[config.mk]
export PLATFORM = asap7
export DESIGN_NAME = noc_input_buffer
export DESIGN_NICKNAME = d
export VERILOG_FILES = /design/src/rtl/noc_input_buffer.sv
export SDC_FILE = /design/constraint.sdc
export NUM_CORES = 1
export LEC_CHECK = 0
export BUFFER_PORTS_ARGS = -buffer_cell BUFx2_ASAP7_75t_R
export CORE_ASPECT_RATIO = 1.5
export CORE_MARGIN = 1
export CORE_UTILIZATION = 60
export CORNER = TC
export CTS_CLUSTER_SIZE = 10
export DETAILED_ROUTE_END_ITERATION = 7
export PLACE_DENSITY_LB_ADDON = 0.12
export SKIP_LAST_GASP = 1
export SYNTH_ARGS = -nofsm -noshare
export SYNTH_HDL_FRONTEND = slang
export SYNTH_SLANG_ARGS = --single-unit
[constraint.sdc]
# times in ps, capacitances in fF
create_clock -name i_clock -period 650 [get_ports i_clock]
set_input_delay 32.5 -clock i_clock [delete_from_list [all_inputs] [get_ports i_clock]]
set_output_delay 32.5 -clock i_clock [all_outputs]
set_load 2 [all_outputs]
[src/rtl/noc_input_buffer.sv]
// rtl/noc_input_buffer.sv - router input FIFO with header request and packet release FSM
// Flits are buffered first-word-fall-through; a granted packet is released header, size, then N payload flits.

module noc_input_buffer #(
   parameter int FLIT_WIDTH   = 16,
   parameter int BUFFER_DEPTH = 16
) (
   input  logic                          i_clock,
   input  logic                          i_reset,
   input  logic                          i_rx,
   input  logic [FLIT_WIDTH-1:0]         i_data_in,
   output logic                          o_credit,
   output logic                          o_overflow,
   output logic                          o_h,
   input  logic                          i_ack_h,
   output logic                          o_data_av,
   output logic [FLIT_WIDTH-1:0]         o_data,
   input  logic                          i_data_ack,
   output logic                          o_sender,
   output logic [$clog2(BUFFER_DEPTH):0] o_count
);

   localparam int PW = $clog2(BUFFER_DEPTH);
   localparam int CW = PW + 1;

   typedef enum logic [2:0] {
      S_IDLE,
      S_REQ,
      S_HDR,
      S_SIZE,
      S_PAYLOAD
   } state_t;

   logic [FLIT_WIDTH-1:0] mem [BUFFER_DEPTH];
   logic [PW-1:0]         wr_ptr;
   logic [PW-1:0]         rd_ptr;
   logic [CW-1:0]         count;
   logic [FLIT_WIDTH-1:0] flit_cnt;
   state_t                state;
   logic                  write;
   logic                  read;
   logic                  releasing;

   assign o_credit  = (count < CW'(BUFFER_DEPTH));
   assign write     = i_rx && o_credit;
   assign releasing = (state == S_HDR) || (state == S_SIZE) || (state == S_PAYLOAD);
   assign o_data_av = releasing && (count != '0);
   assign read      = i_data_ack && o_data_av;
   assign o_data    = mem[rd_ptr];
   assign o_count   = count;

   always_ff @(posedge i_clock) begin
      if (write)
         mem[wr_ptr] <= i_data_in;
   end

   // Power-of-two depth lets the pointers wrap by plain overflow.
   always_ff @(posedge i_clock) begin
      if (i_reset) begin
         wr_ptr     <= '0;
         rd_ptr     <= '0;
         count      <= '0;
         o_overflow <= 1'b0;
      end else begin
         if (write)
            wr_ptr <= wr_ptr + PW'(1);
         if (read)
            rd_ptr <= rd_ptr + PW'(1);
         case ({write, read})
            2'b10:   count <= count + CW'(1);
            2'b01:   count <= count - CW'(1);
            default: count <= count;
         endcase
         if (i_rx && !o_credit)
            o_overflow <= 1'b1;
      end
   end

   // o_h and o_sender are registered alongside the state they decode.
   always_ff @(posedge i_clock) begin
      if (i_reset) begin
         state    <= S_IDLE;
         flit_cnt <= '0;
         o_h      <= 1'b0;
         o_sender <= 1'b0;
      end else begin
         case (state)
            S_IDLE: begin
               if (count != '0) begin
                  state <= S_REQ;
                  o_h   <= 1'b1;
               end
            end
            S_REQ: begin
               if (i_ack_h) begin
                  state    <= S_HDR;
                  o_h      <= 1'b0;
                  o_sender <= 1'b1;
               end
            end
            S_HDR: begin
               if (read)
                  state <= S_SIZE;
            end
            S_SIZE: begin
               if (read) begin
                  flit_cnt <= o_data;
                  if (o_data == '0) begin
                     state    <= S_IDLE;
                     o_sender <= 1'b0;
                  end else begin
                     state <= S_PAYLOAD;
                  end
               end
            end
            S_PAYLOAD: begin
               if (read) begin
                  flit_cnt <= flit_cnt - FLIT_WIDTH'(1);
                  if (flit_cnt == FLIT_WIDTH'(1)) begin
                     state    <= S_IDLE;
                     o_sender <= 1'b0;
                  end
               end
            end
            default: begin
               state    <= S_IDLE;
               o_h      <= 1'b0;
               o_sender <= 1'b0;
            end
         endcase
      end
   end

endmodule

After elaboration in Yosys (flattened, before gate mapping)

Memories as Yosys holds them, arrays and structs flattened. A register that Yosys moved wholly into a read port is not among the register bits.
Cells that the tools add are included.

Reductions and logical operators: 18
Eq/ne operators: 14
$lt $le $gt $ge: 1
Bitwise operators: 2
Add/sub/neg operators: 5
Mux-type cells: 25

Operator list:

| cell                    | count |
|---|---|
| $mux W16                | 2 |
| $pmux W16 S2            | 1 |
| $mux W3                 | 7 |
| $eq A16 B1 Y1 const B   | 1 |
| $logic_not A16 Y1       | 1 |
| $sub A16 B1 Y16 const B | 1 |
| $pmux W3 S5             | 1 |
| $reduce_and A6 Y1       | 2 |
| $ne A2 B2 Y1 const B    | 5 |
| $pmux W5 S2             | 1 |
| $mux W1                 | 9 |
| $add A4 B1 Y4 const B   | 2 |
| $mux W4                 | 2 |
| $eq A3 B2 Y1 const B    | 2 |
| $reduce_and A3 Y1       | 2 |
| $add A5 B1 Y5 const B   | 1 |
| $lt A5 B5 Y1 const B    | 1 |
| $reduce_bool A5 Y1      | 1 |
| $sub A5 B1 Y5 const B   | 1 |
| $logic_and A1 B1 Y1     | 4 |
| $ne A2 B1 Y1 const B    | 2 |
| $pmux W1 S4             | 1 |
| $reduce_bool A2 Y1      | 2 |
| $eq A3 B1 Y1 const B    | 1 |
| other kinds (10)        | 12 |

RAM bits: 256
Logic and storage cells: 74
Memories: 1
Register bits: 35

Memories:

| name | depth | width | rd ports | clocked after Yosys merged registers in | write ports | RTL line | source |
|---|---|---|---|---|---|---|---|
| mem  | 16    | 16    | 1        | 1                                       | 1           | 34       | `logic [FLIT_WIDTH-1:0] mem [BUFFER_DEPTH];` |

Longest topological paths before layout

Gate-level depths: netlist (run 1).

Depth in word-level cells: 7
Depth in mapped cells: 14

Least setup slack after synthesis (run 1)

No wires, ideal clock.

Path kind: reg-to-reg
From: reg state[2]
To: reg count[3], in the netlist o_count[3]
Data required time: 632.7 ps
Data arrival time: 406.9 ps
Clock period less this slack: 424.1 ps
Slack: 225.9 ps
Stages on the path, launching flop included: 15
Library setup time: 17.3 ps
Cells stage by stage: DFFHQNx1 > BUFx2 > INVx1 > AND3x1 > BUFx2 > OA21x2 > BUFx2 > AND3x1 > FAx1 > INVx1 > FAx1 > AND3x1 > AO21x1 > XNOR2x2 > AND2x2

Longest elaborated chain between the ends: 7

Ends and longest elaborated chain:

| item                                                     | RTL line | source |
|---|---|---|
| start: declaration                                       | 39       | `state_t state;` |
| start signal: assignment                                 | 82       | `state <= S_IDLE;` |
| start signal: assignment                                 | 90       | `state <= S_REQ;` |
| start signal: assignment                                 | 96       | `state <= S_HDR;` |
| $eq A3 B2 Y1                                             | 46       | `assign releasing = (state == S_HDR) \|\| (state == S_SIZE) \|\| (state == S_PAYLOAD);` |
| $logic_or A1 B1 Y1                                       | 46       |  |
| $logic_or A1 B1 Y1 (*)                                   | 46       |  |
| $logic_and A1 B1 Y1 (*)                                  | 47       | `assign o_data_av = releasing && (count != '0);` |
| net o_data_av                                            | 16       | `output logic o_data_av,` |
| $logic_and A1 B1 Y1 (*)                                  | 48       | `assign read = i_data_ack && o_data_av;` |
| $eq A2 B1 Y1 / $eq A2 B2 Y1 (equally long branches)      | 69       | `case ({write, read})` |
| $pmux W5 S2 / $reduce_bool A2 Y1 (equally long branches) | n/a      |  |
| end signal: assignment                                   | 70       | `2'b10: count <= count + CW'(1);` |
| end signal: assignment                                   | 71       | `2'b01: count <= count - CW'(1);` |
| end signal: assignment                                   | 72       | `default: count <= count;` |
| end: declaration                                         | 37       | `logic [CW-1:0] count;` |

The timed path passes the listed nets; every way through them passes the cells marked *.
A chain may end at the register's enable or synchronous reset.

==> reports/results.tsv, run 1 <==
stage	metric	value	unit
yosys	syn_nets	1618	
critical_path	r2r-end	state[2]	
sta	fmax	1930	MHz
floorplan	dieArea	415	um2
route	wl_per_cell	2.37	um
sta	fin_crit_sh	0.795	
clock_network	cts_tree	done	
clock_network	clk_latency	87	ps
route	wirelength	4.17	mm
clock_network	ctsResizeCount	0	
critical_path	cp_max_fo	84	
power	p_leak	210	nW
floorplan	die_h	24.5	um
sta	fin_skew	8.00	ps
critical_path	critPathCaptureType	primary output	
floorplan	die_w	17.0	um
finish	syn_to_final_growth	6.31	%
yosys	yosys_warnings	1	
place	post-dp-hpwl	2.50	mm
power	ir_worst_vdd	4.17	mV
yosys	syn_inst	1595	
critical_path	critPathMaxStageDelay	119	ps
clock_network	cts_htree_levels	2	
place	portBuffers	46	
yosys	yosys-top-cells-area	DFFHQNx1, NAND2x1, AO21x1, OA211x2, NOR2x1	
clock_network	cts_root_buf	BUFx8	
clock_network	cts_buffer_depth	3	
finish	multiInputGateArea	98.5	um2
yosys	syn_area_per_cell	0.127	um2
critical_path	crit_required	618	ps
global_route	grt_pass1_wl	6.36	mm
critical_path	path_class	flip-flop to primary output	
sta	hold_violations	0	
power	power	1.63	mW
yosys	seq_area_frac_synth	0.426	
yosys	yosysTopAreaCellShare	0.426	
min_path	holdPathStages	4	
sta	finalMaxSlewViolations	0	
critical_path	r2r_slack	146	ps
clock_network	cts.sinks	295	
critical_path	cp-start-kind	flip-flop	
sta	worst_slew_pin_slew	228	ps
global_route	grt_max_degree	85	
finish	drive_gt1_frac	0.294	
finish	final-seq-area	86.1	um2
sta	setup-tns-final	0	ps
global_route	grt_pass1_vias	11900	
route	drt_iter0_markers	355	
sta	rsz0062_at_grt	false	
floorplan	ios	47	
floorplan	start_util	0.612	
yosys	synth_ff_type	DFFHQNx1	
global_route	track_usage	0.120	
run	maxCapViolCount	0	
critical_path	cp_cell_sequence	BUFx10 > OA211x2 > OA33x2 > AND2x2 > BUFx2	
critical_path	critPathSlowestCell	DFFHQNx3	
route	via_per_inst	7.64	
sta	slew-limit-headroom	0.286	
global_route	grt.overflow.total	0	
min_path	hold_path_class	input pin to flip-flop	
sta	min_period	517	ps
yosys	syn-cell-area	202	um2
sta	setup_viol	0	
yosys	ys_types	33	
floorplan	num_rows	82	
finish	final_nets	1613	
clock_network	cts_buffers	35	
yosys	ys_seq_elements	295	
critical_path	r2r_cells	8	
min_path	whs_endpoint	o_overflow	
route	drc	0	
route	first_pass_iters	4	
status	status	finished, final reports clean	
finish	num_antenna_cells	0	
floorplan	core_area	330	um2
place	place.gp.congestion	0.558	
yosys	async_flop_share	0	
clock_network	clk_pin_slew	11	ps
route	vias	13400	
power	powerDensity	7590	nW/um2
critical_path	cp.arrival	484	ps
route	ant_nets	0	
min_path	worstHoldStart	i_rx	
finish	fillers	1737	
yosys	synth.largest_area_cell	DFFHQNx1	
placed cells by master, fill, tap and decap left out, types with 6 or more instances in the layout:
| cell type | instances |
|---|---|
| DFFHQNx1 | 293 |
| BUFx2 | 73 |
| INVx1 | 158 |
| BUFx16f | 30 |
| AOI21x1 | 8 |
| OR2x2 | 6 |
| OA211x2 | 136 |
| AND3x1 | 23 |
| NAND2x1 | 215 |
| AND4x1 | 8 |
| AND2x2 | 35 |
| NOR2x1 | 172 |
| OA33x2 | 32 |
| OAI21x1 | 6 |
| OA21x2 | 114 |
| XNOR2x2 | 6 |
| AO21x1 | 214 |
| OR3x1 | 8 |
| BUFx3 | 14 |
synth_stat cells, types with 8 or more instances:
library cell / instances
DFFHQNx1: 295
NAND2x1: 215
AO21x1: 214
NOR2x1: 172
INVx1: 159
OA211x2: 136
OA21x2: 114
BUFx2: 108
AND2x2: 35
OA33x2: 32
AND3x1: 23
AND4x1: 8
AOI21x1: 8
BUFx4f: 8
OR3x1: 8
kinds of logic (layout without fill, tap and decap cells):
group | Yosys count | count (layout) | synth area share
flops | 295 | 295 | 0.426
fa+ha+maj | 2 | 2 | 0.00202
simple gates | 482 | 482 | 0.212
xor+xnor | 7 | 7 | 0.00556
compound gates | 522 | 522 | 0.269
buf+inv | 287 | 287 | 0.0859
registers in the layout, indices dropped and copies added, names as in the netlist, named ones only:
signal      flops
mem           256
flit_cnt       16
o_count         5
rd_ptr          4
wr_ptr          4
state           3
o_h             1
o_overflow      1
o_sender        1
metrics by stage:
stage | cells | hold slack, ps | instance area [um2] | util | worst slack, ps
4_1_cts | 1758 | 0.156 | 215 | 0.650 | 154
5_1_grt | 1759 | 1.02 | 215 | 0.650 | 136
2_1_floorplan | 1595 | 40.7 | 202 | - | 226
3_3_place_gp | 1695 | 65.6 | 202 | 0.611 | 175
3_5_place_dp | 1695 | 65.3 | 202 | 0.611 | 170
6_report | 1759 | 4.32 | 215 | 0.650 | 133
worst max-delay path by stage:
stage	slack, ps	cells after the start	start	to
2_1_floorplan	226	14	state[2]	o_count[3]
3_3_place_gp	175	11	state[2]	o_count[3]
3_5_place_dp	170	11	state[2]	o_count[3]
4_1_cts	154	7	flip-flop	o_data[6]
5_1_grt	136	7	flip-flop	o_data[6]
6_report	133	5	flip-flop	o_data[2]
repair_timing:
item	4_1_cts	5_1_grt
hold buffers	21	1
setup endpoints to repair	0	0
setup buffers	0	0
hold endpoints to repair	267	1
cell type report:
type / count / share of cell area
well taps: 164 / 0.0223
clock inverters: 1 / 0.000679
multi-input cells: 1013 / 0.459
repair buffers: 86 / 0.0318
clock buffers: 41 / 0.0527
flip-flops and latches: 295 / 0.401
inverters: 159 / 0.0325
where the power goes:
part | switching (mW) | leakage [nW] | internal, mW
Clock | 0.215 | 17.8 | 0.364
Sequential | 0.0537 | 64.4 | 0.669
Combinational | 0.139 | 127 | 0.188
critical path: cells and delay by family (launching register included):
family                 cells  cell delay [ps]
AO/OA/AOI/OAI              2              109
flip-flops                 1              119
buffers and inverters      2               84
AND/OR/NAND/NOR            1               27
metal layers:
| metal | track usage | routed length (um) | up-vias |
|---|---|---|---|
| M7 | 0 | 0 | - |
| M6 | 0 | 0 | 0 |
| M5 | 0.0238 | 101 | 0 |
| M4 | 0.0241 | 379 | 96 |
| M3 | 0.266 | 2190 | 673 |
| M2 | 0.267 | 1500 | 7335 |
| M1 | - | - | 5334 |
Power figures use the tool's default switching activity.
==> inputs of run 2 (changes only) <==
clock period = 510 ps   (was 650 ps; I/O delays follow)
==> reports/results.tsv, run 2 (same netlist as run 1, synthesis figures left out) <==
stage	metric	value	unit	change
status	status	finished, final reports clean		unchanged
finish	largest_reg_flops	256		unchanged
min_path	hold_path_class	input pin to flip-flop		unchanged
route	ant_nets	0		unchanged
sta	fin_skew	9.91	ps	was 8.00 ps
sta	min_period	477	ps	
place	place_ws	79.9	ps	was 170 ps
floorplan	ios	47		unchanged
power	ir_worst_vdd	5.21	mV	was 4.17 mV
floorplan	start_util	0.612		unchanged
clock_network	cts_root_buf	BUFx8		unchanged
route	drt_iter0_markers	389		was 355
min_path	holdPathStages	3		was 4
sta	finalMaxSlewViolations	0		unchanged
global_route	grt_pass1_vias	12300		was 11900
sta	hold_violations	0		unchanged
run	maxCapViolCount	0		unchanged
finish	final_nets	1629		was 1613
route	wirelength	4.22	mm	was 4.17 mm
finish	final_common_cell	DFFHQNx1		unchanged
finish	final-seq-area	86.1	um2	unchanged
finish	num_antenna_cells	0		unchanged
sta	fmax	2100	MHz	
critical_path	crit_required	485	ps	was 618 ps
clock_network	cts_buffers	35		unchanged
critical_path	cp_max_fo	61		was 84
clock_network	clk_pin_slew	11	ps	about the same
floorplan	die_h	24.5	um	unchanged
route	drc	0		unchanged
place	post-dp-hpwl	2.55	mm	was 2.50 mm
global_route	grt_max_degree	65		was 85
floorplan	die_w	17.0	um	unchanged
critical_path	cp-start-kind	flip-flop		unchanged
finish	fillers	1744		was 1737
sta	setup-tns-final	0	ps	unchanged
critical_path	r2r_cells	9		was 8
global_route	track_usage	0.123		was 0.120
finish	final_core_util	0.657		was 0.650
route	m2_length	1.47	mm	was 1.50 mm
power	p_leak	213	nW	was 210 nW
sta	setup_viol	0		unchanged
finish	syn_to_final_growth	7.43	%	was 6.31%
place	place.gp.congestion	0.561		was 0.558
floorplan	core_area	330	um2	unchanged
critical_path	path_class	flip-flop to primary output		unchanged
sta	fin_ws	33.1	ps	was 133 ps
clock_network	cts_htree_levels	2		unchanged
critical_path	critPathCaptureType	primary output		unchanged
route	vias	13700		was 13400
sta	rsz0062_at_grt	false		unchanged
global_route	grt_pass1_wl	6.46	mm	was 6.36 mm
route	wl_m3	2.26	mm	was 2.19 mm
place	portBuffers	46		unchanged
finish	multiInputGateArea	98.5	um2	unchanged
finish	top_register	mem		unchanged
route	first_pass_iters	4		unchanged
critical_path	cp.arrival	451	ps	was 484 ps
clock_network	cts.sinks	295		unchanged
floorplan	dieArea	415	um2	unchanged
sta	fin_crit_sh	0.935		
floorplan	num_rows	82		unchanged
route	top_layer_used	M6		was M5
power	power	2.11	mW	was 1.63 mW
clock_network	cts_buffer_depth	3		unchanged
route	wl_per_cell	2.37	um	about the same
sta	worst_slew_pin_slew	196	ps	was 228 ps
finish	final_cell_mix	DFFHQNx1, NAND2x1, AO21x1, NOR2x1, INVx1		unchanged
power	powerDensity	9710	nW/um2	was 7590 nW/um2
finish	drive_gt1_frac	0.303		was 0.294
route	m4WireLength	408	um	was 379 um
clock_network	clk_latency	91	ps	was 87 ps
global_route	grt.overflow.total	0		unchanged
clock_network	cts_tree	done		unchanged
route	via_per_inst	7.68		was 7.64
sta	slew-limit-headroom	0.388		was 0.286
sta	hold_slack	2.73	ps	was 4.32 ps
-- run 2: worst paths after layout --
check / start / endpoint / slack, ps
setup / recovery: flip-flop / o_data[4] / 33
hold / removal: i_data_in[10] / mem[15][10] / 3
setup reg to reg: flip-flop / state[2] / 48
hold reg to reg: mem[11][0] / mem[11][0] / 66
-- run 2: where the power goes --
group	internal (mW)	switching, mW
registers	0.852	0.0692
logic	0.241	0.178
clock network	0.483	0.284
-- run 2: critical path: stages, from the launching register on --
cell	delay, ps
DFFHQNx3	75
BUFx10	38
BUFx10	56
OA211x2	53
OA33x2	40
AND2x2	28
BUFx2	25
-- run 2: metrics by stage --
step                cell area [um2]  cells
floorplan                       202   1595
global placement                202   1701
detailed placement              202   1701
CTS                             217   1777
global route                    217   1779
finish                          217   1779
-- run 2: repair_timing --
| action | CTS | global route |
|---|---|---|
| hold buffers | 30 | 2 |
| resized for setup | 0 | 0 |
| setup buffers | 0 | 0 |
| endpoints found under the hold margin | 271 | 4 |
| endpoints found under the setup margin | 0 | 0 |
-- run 2: cell type report --
cell class                      instances  share of cell area
Tap cell                              164              0.0221
Sequential cell                       295               0.397
Inverter                              159              0.0321
Multi-Input combinational cell       1013               0.454
Clock inverter                          2             0.00242
Timing Repair Buffer                  102              0.0381
Clock buffer                           44              0.0543
-- run 2: routing by layer --
metal	up-vias	global-route usage
M1	5370	-
M2	7461	0.265
M3	730	0.279
M4	92	0.0246
M5	2	0.0210
M6	0	0
M7	-	0
==> inputs of run 3 (changes only) <==
CORE_UTILIZATION = 40   (was 60)
==> reports/results.tsv, run 3 (same netlist as run 1, synthesis figures left out) <==
stage	metric	value	unit	change
critical_path	critPathCaptureType	primary output		unchanged
finish	final_nets	1632		was 1629
sta	fmax	2220	MHz	was 2100 MHz
clock_network	cts.sinks	295		unchanged
floorplan	ios	47		unchanged
sta	finalMaxSlewViolations	0		unchanged
sta	fin_skew	8.69	ps	was 9.91 ps
sta	setup-tns-final	0	ps	unchanged
clock_network	cts_root_buf	BUFx8		unchanged
critical_path	r2r_cells	9		unchanged
finish	drive_gt1_frac	0.306		was 0.303
route	first_pass_iters	4		unchanged
sta	hold_violations	0		unchanged
clock_network	cts_tree	done		unchanged
sta	rsz0062_at_grt	false		unchanged
finish	syn_to_final_growth	8.36	%	was 7.43%
clock_network	ctsResizeCount	0		unchanged
status	status	finished, final reports clean		unchanged
critical_path	r2r-end	state[2]		unchanged
global_route	track_usage	0.0941		was 0.123
power	powerDensity	9720	nW/um2	was 9710 nW/um2
place	place_ws	67.9	ps	was 79.9 ps
power	power	2.13	mW	was 2.11 mW
critical_path	cp_max_fo	88		was 61
finish	num_antenna_cells	0		unchanged
route	vias	13400		was 13700
critical_path	r2r_slack	62	ps	was 48 ps
clock_network	cts_buffers	35		unchanged
clock_network	clk_pin_slew	11	ps	about the same
sta	worst_slew_pin_slew	211	ps	was 196 ps
route	wl_per_cell	2.58	um	was 2.37 um
finish	top_register	mem		unchanged
finish	largest_reg_flops	256		unchanged
global_route	grt_max_degree	89		was 65
sta	min_period	451	ps	was 477 ps
finish	final_common_cell	DFFHQNx1		unchanged
clock_network	cts_buffer_depth	3		unchanged
sta	hold_slack	2.38	ps	was 2.73 ps
floorplan	core_area	499	um2	was 330 um2
sta	fin_ws	59.2	ps	was 33.1 ps
route	wirelength	4.70	mm	was 4.22 mm
place	place.gp.congestion	0.555		was 0.561
floorplan	start_util	0.404		was 0.612
sta	setup_viol	0		unchanged
sta	slew-limit-headroom	0.339		was 0.388
finish	fillers	2516		was 1744
min_path	hold_path_class	input pin to flip-flop		unchanged
clock_network	cts_setup_buffers	0		unchanged
place	post-dp-hpwl	2.79	mm	was 2.55 mm
power	ir_worst_vdd	2.86	mV	was 5.21 mV
critical_path	cp.arrival	425	ps	was 451 ps
floorplan	die_w	20.3	um	was 17.0 um
floorplan	num_rows	101		was 82
run	maxCapViolCount	0		unchanged
critical_path	crit_path_end	o_data[14]		was o_data[4]
finish	final_cell_mix	DFFHQNx1, NAND2x1, AO21x1, NOR2x1, INVx1		unchanged
route	drc	0		unchanged
global_route	grt.overflow.total	0		unchanged
route	via_per_inst	7.36		was 7.68
critical_path	crit_required	485	ps	about the same
critical_path	cp-start-kind	flip-flop		unchanged
global_route	grt_pass1_wl	6.98	mm	was 6.46 mm
floorplan	dieArea	600	um2	was 415 um2
clock_network	cts_htree_levels	2		unchanged
route	ant_nets	0		unchanged
floorplan	die_h	29.5	um	was 24.5 um
place	portBuffers	46		unchanged
power	p_leak	214	nW	was 213 nW
sta	fin_crit_sh	0.884		was 0.935
route	drt_iter0_markers	371		was 389
global_route	grt_pass1_vias	12200		was 12300
clock_network	clk_latency	90	ps	was 91 ps
critical_path	path_class	flip-flop to primary output		unchanged
-- run 3: repair_timing --
action                                 4_1_cts  5_1_grt
setup endpoints to repair                    0        0
endpoints found under the hold margin      271        0
hold buffers                                34        0
-- run 3: through the flow --
step           utilization  instance area (um2)  instances
3_5_place_dp         0.408                  204       1740
2_1_floorplan            -                  202       1595
5_1_grt              0.438                  219       1825
6_report             0.438                  219       1825
4_1_cts              0.438                  219       1825
3_3_place_gp         0.408                  204       1740
-- run 3: cell type report --
cell class	count	area, um2	area share
sequential	295	86.1	0.393
clock inverter	2	0.525	0.00240
tap	202	5.89	0.0269
clock buffer	49	12.1	0.0555
inverter	159	6.97	0.0319
multi-input combinational	1013	98.5	0.450
timing repair buffer	105	8.66	0.0396
-- run 3: critical path: stages (launching register included) --
cell      delay [ps]
DFFHQNx3          74
BUFx10            43
OA211x2           65
OA33x2            41
AND2x2            31
BUFx2             31
-- run 3: metal layers --
| layer | track usage | routed length, um |
|---|---|---|
| M7 | 0 | 0 |
| M6 | 0 | 0 |
| M5 | 0.0182 | 95 |
| M4 | 0.0169 | 265 |
| M3 | 0.211 | 2460 |
| M2 | 0.207 | 1880 |
-- run 3: where the power goes --
group / switching (mW) / internal (mW) / total [mW] / leakage [nW]
combinational: 0.182 / 0.242 / 0.424 / 131
clock: 0.290 / 0.493 / 0.783 / 19.1
sequential: 0.0680 / 0.852 / 0.920 / 64.4
total: 0.540 / 1.59 / 2.13 / 214
-- run 3: how the worst min path moves through the flow --
stage | from | endpoint | cells after the start | slack, ps
3_5_place_dp | mem[11][4] | mem[11][4] | 2 | 65
2_1_floorplan | i_data_in[0] | mem[14][0] | 1 | 34
5_1_grt | i_data_in[2] | mem[11][2] | 3 | 1
4_1_cts | i_data_in[14] | mem[3][14] | 3 | 0.04
6_report | i_data_in[2] | mem[11][2] | 3 | 2
3_3_place_gp | mem[11][7] | mem[11][7] | 2 | 65
